[src/rtl/alu_result_fifo.sv]
// alu_result_fifo
//
// Result buffer behind the 8-bit datapath ALU. Each accepted ALU result is
// stored with its zero flag and opcode tag. Entries go to the consumer over a
// valid/ready handshake, so consumer back-pressure never reaches the ALU.
//
// Optional statistics are built when ALU_RESULT_FIFO_STATS_EN is defined.
//
// Parameters:
//   DEPTH   number of entries (power of two, >= 2)
//   DATA_W  result width
//   OP_W    opcode tag width
//
// Ports:
//   clk          clock; all state changes on the rising edge
//   rst          asynchronous active-high reset
//   flush        synchronous clear of contents (and stats); beats push/pop
//   in_valid     producer offers a result
//   in_ready     room for one more entry (depends on occupancy only)
//   in_result    ALU result
//   in_zero      ALU zero flag, stored as given
//   in_opcode    opcode tag
//   out_valid    head entry present
//   out_ready    consumer takes the head entry
//   out_result   head result (0 when empty)
//   out_zero     head zero flag (0 when empty)
//   out_opcode   head opcode (0 when empty)
//   count        current occupancy
//   acc_sum      [stats] sum of accepted results, mod 2^16
//   zero_cnt     [stats] accepted results flagged zero, saturating at 255
module alu_result_fifo #(
  parameter int unsigned DEPTH  = 4,
  parameter int unsigned DATA_W = 8,
  parameter int unsigned OP_W   = 4
) (
  input  logic                     clk,
  input  logic                     rst,
  input  logic                     flush,
  input  logic                     in_valid,
  output logic                     in_ready,
  input  logic [DATA_W-1:0]        in_result,
  input  logic                     in_zero,
  input  logic [OP_W-1:0]          in_opcode,
  output logic                     out_valid,
  input  logic                     out_ready,
  output logic [DATA_W-1:0]        out_result,
  output logic                     out_zero,
  output logic [OP_W-1:0]          out_opcode,
`ifdef ALU_RESULT_FIFO_STATS_EN
  output logic [15:0]              acc_sum,
  output logic [7:0]               zero_cnt,
`endif
  output logic [$clog2(DEPTH):0]   count
);

  localparam int unsigned PTR_W = $clog2(DEPTH);
  localparam int unsigned CNT_W = PTR_W + 1;

  localparam logic [CNT_W-1:0] CntFull = CNT_W'(DEPTH);
  localparam logic [CNT_W-1:0] CntOne  = CNT_W'(1);
  localparam logic [PTR_W-1:0] PtrOne  = PTR_W'(1);

  // Elaboration-time guard on the depth parameter.
  if (DEPTH < 2 || (DEPTH & (DEPTH - 1)) != 0) begin : g_depth_check
    $error("alu_result_fifo: DEPTH must be a power of two >= 2");
  end

  // Storage (not reset; outputs are masked while empty instead).
  logic [DATA_W-1:0] r_mem_result [DEPTH];
  logic              r_mem_zero   [DEPTH];
  logic [OP_W-1:0]   r_mem_opcode [DEPTH];

  logic [PTR_W-1:0] r_wr_ptr;
  logic [PTR_W-1:0] r_rd_ptr;
  logic [CNT_W-1:0] r_count;

  logic w_in_ready;
  logic w_out_valid;
  logic w_push;
  logic w_pop;

  // Handshake status comes from occupancy only, so in_ready never depends on
  // out_ready and a full FIFO refuses a push even when it pops that cycle.
  assign w_in_ready  = (r_count != CntFull);
  assign w_out_valid = (r_count != '0);
  assign w_push      = in_valid & w_in_ready;
  assign w_pop       = w_out_valid & out_ready;

  assign in_ready  = w_in_ready;
  assign out_valid = w_out_valid;
  assign count     = r_count;

  // Pointers and occupancy.
  always_ff @(posedge clk or posedge rst) begin
    if (rst) begin
      r_wr_ptr <= '0;
      r_rd_ptr <= '0;
      r_count  <= '0;
    end else if (flush) begin
      r_wr_ptr <= '0;
      r_rd_ptr <= '0;
      r_count  <= '0;
    end else begin
      if (w_push) begin
        r_wr_ptr <= r_wr_ptr + PtrOne;
      end
      if (w_pop) begin
        r_rd_ptr <= r_rd_ptr + PtrOne;
      end
      unique case ({w_push, w_pop})
        2'b10:   r_count <= r_count + CntOne;
        2'b01:   r_count <= r_count - CntOne;
        default: r_count <= r_count;
      endcase
    end
  end

  // Entry write. Flush suppresses the write so the slot stays untouched.
  always_ff @(posedge clk) begin
    if (w_push && !flush) begin
      r_mem_result[r_wr_ptr] <= in_result;
      r_mem_zero[r_wr_ptr]   <= in_zero;
      r_mem_opcode[r_wr_ptr] <= in_opcode;
    end
  end

  // Head read is combinational; forced to zero while empty so stale storage
  // never leaks onto the consumer bus.
  always_comb begin
    out_result = '0;
    out_zero   = 1'b0;
    out_opcode = '0;
    if (w_out_valid) begin
      out_result = r_mem_result[r_rd_ptr];
      out_zero   = r_mem_zero[r_rd_ptr];
      out_opcode = r_mem_opcode[r_rd_ptr];
    end
  end

`ifdef ALU_RESULT_FIFO_STATS_EN
  logic [15:0] r_acc_sum;
  logic [7:0]  r_zero_cnt;
  logic [15:0] w_result_ext;

  assign w_result_ext = 16'(in_result);

  always_ff @(posedge clk or posedge rst) begin
    if (rst) begin
      r_acc_sum  <= '0;
      r_zero_cnt <= '0;
    end else if (flush) begin
      r_acc_sum  <= '0;
      r_zero_cnt <= '0;
    end else if (w_push) begin
      r_acc_sum <= r_acc_sum + w_result_ext;
      if (in_zero && (r_zero_cnt != 8'hFF)) begin
        r_zero_cnt <= r_zero_cnt + 8'd1;
      end
    end
  end

  assign acc_sum  = r_acc_sum;
  assign zero_cnt = r_zero_cnt;
`endif

endmodule

[config.mk]
export PLATFORM = ihp-sg13g2
export DESIGN_NAME = alu_result_fifo
export DESIGN_NICKNAME = d
export VERILOG_FILES = /design/src/rtl/alu_result_fifo.sv
export SDC_FILE = /design/constraint.sdc
export NUM_CORES = 1
export LEC_CHECK = 0
export ABC_AREA = 1
export ABC_CLOCK_PERIOD_IN_PS = 1470
export BUFFER_PORTS_ARGS = -buffer_cell sg13g2_buf_2
export CAP_MARGIN = 20
export CELL_PAD_IN_SITES_DETAIL_PLACEMENT = 0
export CELL_PAD_IN_SITES_GLOBAL_PLACEMENT = 1
export CORE_MARGIN = 20
export CORE_UTILIZATION = 35
export DETAILED_ROUTE_END_ITERATION = 6
export PLACE_DENSITY = 0.74
export SLEW_MARGIN = 10
export SYNTH_ARGS = -nofsm -noshare
export SYNTH_HDL_FRONTEND = slang
export SYNTH_SLANG_ARGS = --single-unit
[constraint.sdc]
create_clock -name clk -period 1.47 [get_ports clk]
set_clock_uncertainty 0.2 [all_clocks]
set_input_delay 0.147 -clock clk [delete_from_list [all_inputs] [get_ports clk]]
set_output_delay 0.147 -clock clk [all_outputs]
set_load 0.05 [all_outputs]
==> impl_results.md, run 1 <==
- Failing checks: max-fanout violations
- CP required: 1.12 ns
- Leak: 0.498 uW
- Mux cell area share after synthesis: 0.374%
- Reg2reg path depth: 9
- Slew HR: 91.3%
- H-tree depth: 4
- DRC Markers: 0
- Syn_area_per_cell: around 16 um^2
- Critical Path Sink Type: primary output
- Tap cells: 0
- Post-DP HPWL: 7290 um
- Pwr per Cell Area: 823 nW/um^2
- Final non-filler cell total: 492
- Metal3 Usage GRT: ~9%
- Pre-Repair DR Iteration Count: 4
- Vias in the first global route: roughly 2,600
- DRT iter0 DRCs: 113
- Storage cell area: 2900 um^2
- Worst EP arrival: 1.11 ns
- Design Area, Final: between 7000 and 8000 um^2
- Crit path time final: approximately 1.5 ns
- Final WL: 10,200 um
- Worst-path clk slew: about 0.03 ns
- Largest net degree at the start of global routing: 17
- Post-synth cell types: 16
- Gr busiest metal: Metal2
- # nets final: 507
- WHS: 0.0838 ns
- Compound-cell area share of the yosys netlist: 16.5%
- Critical path class: flip-flop to primary output
- Longest Clk Path Bufs: 2
- Initial antenna violation count: 0
- Clk Latency, worst-skew pair: 0.33 ns
- CTS tree: built
- Metal4 Use GR: 0%
- Vias: 2,520
- GP Congestion: 0.486
- Max-fanout violation count: 1
- Core Util, Final: 50.2%
- Pre-CTS setup slack: ~0.057 ns
- Inst Count DP: 444
- Most common cell after layout, fill and taps aside: o21ai_1
- CTS Buf Count: 17
- Die Span Y: between 150 and 200 um
- CP Launch Type: flip-flop
- Synth Cell Area: 5340 um^2
- Fin. max-slew vios: 0
- Area growth from synthesis to layout: 35.9%
- Initial cell density of the core: 37.0%
- Unrepaired setup endpoints after global routing: true
- Seq/Total Area, Yosys: 54.1%
- Flop2flop setup slack: 0.08 ns
- Syn Inst Count: 343
- Area after DPL: 6010 um^2
- Metal2 usage: a little over an eighth
- Total Die Area: 26,700 um^2
- Global route overflow: 0
- Area occupied by multi-input gates: 2020 um^2
- # IOs: 36
- Port Buf Inserts: 35
- Fmax achieved: 689 MHz
- CP Launch Point: r_rd_ptr[0]$_DFFE_PP0P_
- Final worst-path setup slack: between 0.015 and 0.02 ns
- Peak supply drop: around 15 mV
- XOR/XNOR Fraction of Synth Area: 0%
- CTS sink cnt: just under 60
- CP Max Fanout: 8
- Root buffer cell: buf_4
- GRT Total Usage: 5.42%
- Max Cap Viol: 0
- CP Capture Point: out_result[4]
- Endpoints failing hold: 0
- Post-synthesis simple-gate area fraction: between 15 and 20%
- Tightest Pin Transition: between 0.2 and 0.25 ns
- First-pass GRT wire length: 16,000 um
- Final ANT Viol Nets: 0
- Share of cells above drive strength 1: 22.4%
- Largest family of logic cells by synthesized area: simple AND/OR/NAND/NOR gates
- Final cycle utilization of the critical path: 98.8%
- Setup violators final: 0
- RR Endpoint: r_mem_result[3][2]$_DFFE_PP_
- Number of cell rows: 31
- Ant. Diodes: 0
- Filler Cell Count: 854
- Synth warn: 1
- Via density per instance: 5.12
- CORE AREA: 14,500 um^2
- RR Startpoint: count[1]$_DFFE_PP0P_
- Die width: 164 um
- Yosys reg bits: 59
- Most frequent cells in the layout: o21ai_1, nand2_1, dfrbpq_1, tiehi, inv_1
- Drt wl/cell: 20.7 um
- HP Class: flip-flop to flip-flop
- Status: finished with violations
-- worst min path at each step --
stage | start | to | cells after the start
after floorplan | flush | r_rd_ptr[0]$_DFFE_PP0P_ | 1
after global placement | r_mem_opcode[1][3]$_DFFE_PP_ | r_mem_opcode[1][3]$_DFFE_PP_ | 2
after detailed placement | r_mem_result[1][5]$_DFFE_PP_ | r_mem_result[1][5]$_DFFE_PP_ | 2
after CTS | r_mem_result[1][5]$_DFFE_PP_ | r_mem_result[1][5]$_DFFE_PP_ | 2
after global routing | r_mem_result[0][2]$_DFFE_PP_ | r_mem_result[0][2]$_DFFE_PP_ | 2
final | r_mem_result[1][5]$_DFFE_PP_ | r_mem_result[1][5]$_DFFE_PP_ | 2
-- synthesized netlist by cell type --
master | n | area [um^2]
o21ai_1 | 67 | 608
nand2_1 | 64 | 464
dfrbpq_1 | 59 | 2890
inv_1 | 39 | 212
a21oi_1 | 30 | 272
nand2b_1 | 28 | 254
nand3_1 | 21 | 191
buf_1 | 8 | 58.1
buf_8 | 8 | 189
nor2_1 | 5 | 36.3
buf_4 | 4 | 58.1
nand2_2 | 3 | 32.7
nor3_1 | 3 | 27.2
nor2_2 | 2 | 21.8
mux2_2 | 1 | 20.0
tiehi | 1 | 7.26
-- kinds of logic after synthesis --
logic type / after synthesis
and+or+nand+nor: 126
AOI/OAI and AO/OA: 97
DFF: 59
buffers and inverters: 59
muxes: 1
other: 1
-- flip-flops by register name (all words and copies together), names as in the netlist --
signal,count
r_rd_ptr,2
count,3
r_mem_opcode,16
r_mem_zero,4
r_wr_ptr,2
r_mem_result,32
-- report_power, final --
part / internal (uW) / total [uW] / switching (uW)
Sequential: 2760 / 2900 / 145
Combinational: 813 / 1770 / 961
Clock: 829 / 1300 / 467
-- per-layer routing --
layer / up-vias / routed length [um]
Metal1: 1408 / -
Metal2: 1098 / 5370
Metal3: 14 / 4680
Metal4: 0 / 136
Metal5: - / 0
-- worst max-delay path, stage by stage, from the launching register on --
cell      delay [ns]
dfrbpq_2        0.20
inv_4           0.05
buf_8           0.09
buf_8           0.08
a21oi_1         0.07
o21ai_1         0.07
a21oi_2         0.09
buf_8           0.11
-- per-stage QoR --
stage,setup TNS (ns),power (uW)
floorplan,-0.701,3810
global placement,0,4200
detailed placement,0,4220
CTS,-0.0328,5820
global route,-0.822,6260
finish,0,5970
-- layout make-up --
cell class              instances  share of cell area, %
clock buffers                  17                   5.40
clock inverters                 5                  0.375
inverters                      39                   3.12
multi-input cells             224                   27.8
flip-flops and latches         59                   39.9
tie cells                      52                   5.20
repair buffers                 96                   18.2
-- timing repair --
item / 4_1_cts / 5_1_grt
setup buffers: 3 / 6
hold buffers: 18 / 0
endpoints found under the hold margin: 65 / 0
gates resized for setup: 52 / 36
pin swaps: 4 / 16
endpoints found under the setup margin: 13 / 60
gates cloned: 0 / 0
Power figures use the tool's default switching activity.
==> run 2: changes to the inputs <==
--- a/config.mk
+++ b/config.mk
@@ -11,10 +11,12 @@
 export CAP_MARGIN = 20
 export CELL_PAD_IN_SITES_DETAIL_PLACEMENT = 0
 export CELL_PAD_IN_SITES_GLOBAL_PLACEMENT = 1
+export CORE_ASPECT_RATIO = 0.8
 export CORE_MARGIN = 20
-export CORE_UTILIZATION = 35
+export CORE_UTILIZATION = 40
+export CTS_CLUSTER_SIZE = 6
 export DETAILED_ROUTE_END_ITERATION = 6
-export PLACE_DENSITY = 0.74
+export PLACE_DENSITY = 0.82
 export SLEW_MARGIN = 10
 export SYNTH_ARGS = -nofsm -noshare
 export SYNTH_HDL_FRONTEND = slang
==> run 2 against run 1 <==
Compared with the run above:
- the run still ends with max-fanout violations unresolved
- first-iteration DRC count grew 21%
- global-route usage is 0.44 points higher
- die area is 9.3% lower
- combinational power down 3%
- fmax grew 0.12%
- utilization rose by 7.4 points
- clock power is essentially flat
- routed wire length decreased by 2.2%
- largest cell class unchanged
- largest power group unchanged
==> impl_results.md, run 2 (synthesis results as in run 1) <==
- GRT Total Usage: 5.87% (+0.44 points)
- Unrepaired setup endpoints after global routing: true
- WHS: 0.0878 ns (+0.00401 ns)
- Longest Clk Path Bufs: 2 (unchanged)
- Most common cell after layout, fill and taps aside: o21ai_1
- HP Class: flip-flop to flip-flop
- Via density per instance: 5.14 (+0.35%)
- Root buffer cell: buf_4
- Max FFs per register: 32 (unchanged)
- Initial antenna violation count: 0 (unchanged)
- Vias in the first global route: 2,659 (+1.9%)
- PnR Total Power: 5920 uW (-0.87%)
- RR Endpoint: r_mem_opcode[0][0]$_DFFE_PP_
- Crit path time final: 1.45 ns (-0.00180 ns)
- Leak: 0.384 uW (-23%)
- Detail Route Metal4 WL: 194 um (+43%)
- Area growth from synthesis to layout: 36.5%
- GP Congestion: 0.481 (-0.99%)
- Psw: 1560 uW (-0.96%)
- Final worst-path setup slack: 0.0195 ns (+0.00180 ns)
- Final WL: 9960 um (-2.2%)
- Pre-CTS setup slack: 0.0321 ns (-0.0246 ns)
- CP Max Fanout: 8 (unchanged)
- Global route overflow: 0 (unchanged)
- P_int: 4360 uW (-0.84%)
- Die width: 169 um (+3.5%)
- Post-DP HPWL: 7290 um (about the same)
- Critical Path, Cell by Cell: inv_4 > buf_8 > buf_2 > a21oi_1 > o21ai_1 > a21oi_2 > buf_8
- Uppermost routed layer: Metal4
- Critical path class: flip-flop to primary output
- Peak supply drop: 8.05 mV (-45%)
- Clk Latency, worst-skew pair: 0.33 ns (about the same)
- Metal2 Wirelength: 5330 um (-0.65%)
- # IOs: 36 (unchanged)
- CP delay by family, top: buffers and inverters
- CTS sink cnt: 59 (unchanged)
- Fmax achieved: 689 MHz (+0.12%)
- CP Launch Type: flip-flop
- Source of the worst hold timing path: r_mem_result[0][6]$_DFFE_PP_
- CTS tree: built
- Vias: 2,570 (+2.0%)
- Seq pwr share: 49.1% (+0.5 points)
- Flop2flop setup slack: 0.08 ns (about the same)
- Status: finished with violations
- Core Util, Final: 57.7% (+7.4 points)
- Fin. max-slew vios: 0 (unchanged)
- Crit path top cell by count: buf_8
- Most frequent cells in the layout: o21ai_1, nand2_1, dfrbpq_1, tiehi, inv_1
- CP Launch Point: r_rd_ptr[0]$_DFFE_PP0P_
- CP Buf/Inv Count: 4 (unchanged)
- CTS Buf Count: 17 (unchanged)
- Worst path slowest cell: dfrbpq_2
- Largest net degree at the start of global routing: 17 (unchanged)
- Reg2reg path depth: 9 (unchanged)
- H-tree depth: 4 (unchanged)
- # nets final: 515 (+1.6%)
- Worst EP arrival: 1.10 ns (about the same)
- Share of cells above drive strength 1: 22.0% (-0.36 points)
- Clock power share: 21.9% (+0.2 points)
- Tightest Pin Transition: 0.221 ns (+0.00283 ns)
- Setup violators final: 0 (unchanged)
- Hold Crit Endpoint: r_mem_result[0][6]$_DFFE_PP_
- Max-fanout violation count: 1 (unchanged)
- Tap cells: 0 (unchanged)
- CP required: 1.12 ns (about the same)
- Largest regs: r_mem_result (32), r_mem_opcode (16), r_mem_zero (4)
- Worst-path clk slew: 0.03 ns (about the same)
- Pre-Repair DR Iteration Count: 4 (unchanged)
- Port Buf Inserts: 35 (unchanged)
- Endpoints failing hold: 0 (unchanged)
- CORE AREA: 12,600 um^2 (-13%)
- Sw Share: 26.3% (about the same)
- Metal3 WL: 4440 um (-5.2%)
- Ant. Diodes: 0 (unchanged)
- RR Startpoint: count[0]$_DFFE_PP0P_
- Final ANT Viol Nets: 0 (unchanged)
- Slew HR: 91.2% (-0.11 points)
- Final cycle utilization of the critical path: 98.7% (-0.12 points)
- CP max stage delay: 0.20 ns (about the same)
- Drt wl/cell: 19.9 um (-3.7%)
- Number of cell rows: 26 (-16%)
- Max Cap Viol: 0 (unchanged)
- Die Span Y: 143 um (-12%)
- First-pass GRT wire length: 15,700 um (-1.6%)
- Comb pwr share: 29.0% (-0.7 points)
- Total Die Area: 24,300 um^2 (-9.3%)
- DRC Markers: 0 (unchanged)
- Biggest register: r_mem_result
- Initial cell density of the core: 42.3% (+5.3 points)
- Pwr per Cell Area: 812 nW/um^2 (-1.3%)
- Failing checks: max-fanout violations
- DRT iter0 DRCs: 137 (+21%)
- Critical Path Sink Type: primary output
- Worst Hold Depth: 2 (unchanged)
## run 2: cell types whose count changed in the layout (fill, tap and decap cells not counted), sizes merged
cell / previous run / this run
buf: 95 / 103
## run 2: repair_timing
item | CTS | global route
endpoints found under the setup margin | 13 | 56
pin swaps | 5 | 13
endpoints found under the hold margin | 65 | 0
hold buffers | 18 | 0
setup buffers | 1 | 17
resized for setup | 60 | 17
## run 2: power by group through the flow
stage / logic (uW) / registers [uW] / clock network, uW
after floorplan: 904 / 2910 / 0
after global placement: 1300 / 2910 / 0
after detailed placement: 1320 / 2920 / 0
after CTS: 1690 / 2900 / 1320
after global routing: 1860 / 2940 / 1400
final: 1720 / 2910 / 1300
## run 2: stage by stage
| stage | cell area [um^2] | std cells | setup TNS (ns) |
|---|---|---|---|
| after CTS | 7100 | 483 | 0 |
| after global routing | 7290 | 500 | -0.634 |
| after floorplan | 5710 | 394 | -0.701 |
| final | 7290 | 500 | 0 |
| after global placement | 6060 | 442 | 0 |
| after detailed placement | 6060 | 442 | 0 |
## run 2: per-layer routing
metal   up-vias  global-route usage [%]
Metal5        -                       0
Metal4        0                   0.136
Metal3       34                    9.47
Metal2     1121                    14.6
Metal1     1415                       -
## run 2: cell type report
cell class / count / area, um^2
fill: 704 / 5350
sequential: 59 / 2900
multi-input combinational: 224 / 2000
timing repair buffer: 104 / 1360
clock buffer: 17 / 392
tie: 52 / 377
inverter: 39 / 230
clock inverter: 5 / 27.2
## run 2: worst min-delay path, delay by kind of cell (launching register included)
| kind | cells | cell delay [ns] |
|---|---|---|
| and+or+nand+nor | 1 | 0.04 |
| AOI/OAI and AO/OA | 1 | 0.04 |
| DFF | 1 | 0.18 |
## run 2: how the worst max path moves through the flow
stage                     cells past startpoint                           end
final                                         7                 out_result[0]
after global routing                          7                 out_result[0]
after CTS                                     7                 out_result[1]
after detailed placement                      8  r_mem_opcode[2][1]$_DFFE_PP_
after global placement                        8  r_mem_opcode[2][1]$_DFFE_PP_
after floorplan                               5                 out_opcode[0]
==> run 3: changes to the inputs <==
--- a/config.mk
+++ b/config.mk
@@ -17,6 +17,7 @@
 export CTS_CLUSTER_SIZE = 6
 export DETAILED_ROUTE_END_ITERATION = 6
 export PLACE_DENSITY = 0.82
+export RECOVER_POWER = 25
 export SLEW_MARGIN = 10
 export SYNTH_ARGS = -nofsm -noshare
 export SYNTH_HDL_FRONTEND = slang
==> run 3 against run 2 <==
Compared with the run above:
- the flow still finishes with violations (max-fanout violations)
- non-clock buffer count did not move
- clock power hardly changed
- worst hold slack about the same
- largest power group unchanged
- routed wire length decreased by 0.10%
- cell area hardly changed
- flip-flop and latch count did not move
- via count about the same
- fmax is 0.10% higher
- critical path depth is the same
- utilization barely moved
- final cell count is the same
- sequential share of layout area barely moved
==> impl_results.md, run 3 (synthesis results as in run 1) <==
- Status: finished with violations
- Failing checks: max-fanout violations
- Leak: 0.384 uW (about the same)
- Metal3 WL: 4420 um (-0.25%)
- # nets final: 515 (unchanged)
- Ant. Diodes: 0 (unchanged)
- Inst Count DP: 442 (unchanged)
- Design Area, Final: 7280 um^2 (about the same)
- Flop2flop setup slack: 0.07 ns (about the same)
- PnR Total Power: 5920 uW (about the same)
- Root buffer cell: buf_4
- Vias: 2,571 (+0.039%)
- Storage cell area: 2900 um^2 (unchanged)
- Die Span Y: 143 um (unchanged)
- Share of cells above drive strength 1: 21.4% (-0.60 points)
- Filler Cell Count: 706 (+0.28%)
- Critical Path Sink Type: primary output
- Largest regs: r_mem_result (32), r_mem_opcode (16), r_mem_zero (4)
- CORE AREA: 12,600 um^2 (unchanged)
- Area growth from synthesis to layout: 36.4% (about the same)
- HP Class: flip-flop to flip-flop
- First-pass GRT wire length: 15,700 um (unchanged)
- CP Max Fanout: 8 (unchanged)
- Detail Route Metal4 WL: 234 um (+21%)
- Fin. max-slew vios: 0 (unchanged)
- Most common cell after layout, fill and taps aside: o21ai_1
- Unrepaired setup endpoints after global routing: true
- CTS sink cnt: 59 (unchanged)
- Pwr per Cell Area: 812 nW/um^2 (about the same)
- Setup TNS: 0 ns (unchanged)
- CTS tree: built
- Die width: 169 um (unchanged)
- WHS: 0.0877 ns (-0.000104 ns)
- Longest Clk Path Bufs: 2 (unchanged)
- Initial antenna violation count: 0 (unchanged)
- DRC Markers: 0 (unchanged)
- Most frequent cells in the layout: o21ai_1, nand2_1, dfrbpq_1, tiehi, inv_1
- Slew HR: 90.9% (-0.32 points)
- Initial cell density of the core: 42.3% (unchanged)
- Setup violators final: 0 (unchanged)
- Max-fanout violation count: 1 (unchanged)
- Pre-Repair DR Iteration Count: 4 (unchanged)
- Drt wl/cell: 19.9 um (-0.10%)
- GP Congestion: 0.481 (unchanged)
- H-tree depth: 4 (unchanged)
- Number of cell rows: 26 (unchanged)
- GRT Total Usage: 5.87% (unchanged)
- Biggest register: r_mem_result
- Crit path time final: 1.45 ns (-0.00151 ns)
- Peak supply drop: 7.98 mV (-0.84%)
- Final non-filler cell total: 500 (unchanged)
- Port Buf Inserts: 35 (unchanged)
- # IOs: 36 (unchanged)
- Critical path class: flip-flop to primary output
- Max FFs per register: 32 (unchanged)
- Endpoints failing hold: 0 (unchanged)
- Via density per instance: 5.14 (about the same)
- Area after DPL: 6060 um^2 (unchanged)
- Post-DP HPWL: 7290 um (unchanged)
- Tap cells: 0 (unchanged)
- Worst EP arrival: 1.10 ns (about the same)
- Final ANT Viol Nets: 0 (unchanged)
- Worst-path clk slew: 0.03 ns (about the same)
- CP Launch Type: flip-flop
- CTS Buf Count: 17 (unchanged)
- DRT iter0 DRCs: 138 (+0.73%)
- Largest net degree at the start of global routing: 17 (unchanged)
- Uppermost routed layer: Metal4
- Total Die Area: 24,300 um^2 (unchanged)
- Global route overflow: 0 (unchanged)
- Max Cap Viol: 0 (unchanged)
- Tightest Pin Transition: 0.229 ns (+0.00805 ns)
- Clk Latency, worst-skew pair: 0.33 ns (about the same)
- Vias in the first global route: 2,659 (unchanged)
- Final WL: 9950 um (-0.10%)
- Metal2 Wirelength: 5290 um (-0.75%)
- Area occupied by multi-input gates: 2000 um^2 (unchanged)
- Final cycle utilization of the critical path: 98.6% (-0.10 points)
- Fmax achieved: 690 MHz (+0.10%)
- CP required: 1.12 ns (about the same)
## run 3: final timing paths
check | from | end | cells after the start
max in group asynchronous | rst | r_wr_ptr[1]$_DFFE_PP0P_ | 3
worst max-delay path | r_rd_ptr[0]$_DFFE_PP0P_ | out_result[0] | 7
worst min register to register | r_mem_opcode[2][0]$_DFFE_PP_ | r_mem_opcode[2][0]$_DFFE_PP_ | 2
min in group asynchronous | rst | r_rd_ptr[1]$_DFFE_PP0P_ | 3
worst min-delay path | r_mem_opcode[2][0]$_DFFE_PP_ | r_mem_opcode[2][0]$_DFFE_PP_ | 2
worst max register to register | count[0]$_DFFE_PP0P_ | r_mem_opcode[0][0]$_DFFE_PP_ | 9
## run 3: through the flow
stage / setup slack [ns] / utilization, %
2_1_floorplan: -0.0701 / -
3_3_place_gp: 0.0945 / 47.9
3_5_place_dp: 0.0321 / 47.9
4_1_cts: 0.00215 / 56.2
5_1_grt: -0.0613 / 57.6
6_report: 0.0210 / 57.6
## run 3: per-layer routing
metal / vias up / track usage, %
Metal3: 34 / 9.47
Metal1: 1416 / -
Metal2: 1121 / 14.6
Metal5: - / 0
Metal4: 0 / 0.136
## run 3: repair_timing
item,CTS,global route
hold buffers,18,0
hold endpoints to repair,65,0
endpoints found under the setup margin,13,56
pin swaps,5,13
gates resized for setup,60,17
gates cloned,0,0
setup buffers,1,17
## run 3: final cells by class
class	instances	area share (%)
Clock inverter	5	0.374
Clock buffer	17	5.38
Sequential cell	59	39.8
Timing Repair Buffer	104	18.6
Inverter	39	3.16
Multi-Input combinational cell	224	27.5
Tie cell	52	5.18
## run 3: worst max-delay path, cell delays in order (launching register included)
cell and delay [ns]:
dfrbpq_2 0.20, inv_4 0.05, buf_8 0.09, buf_2 0.08
a21oi_1 0.07, o21ai_1 0.07, a21oi_2 0.10, buf_8 0.10
## run 3: where the power goes
group          internal, uW  switching (uW)  total [uW]
combinational           770             944        1710
clock                   828             467        1300
sequential             2760             146        2910
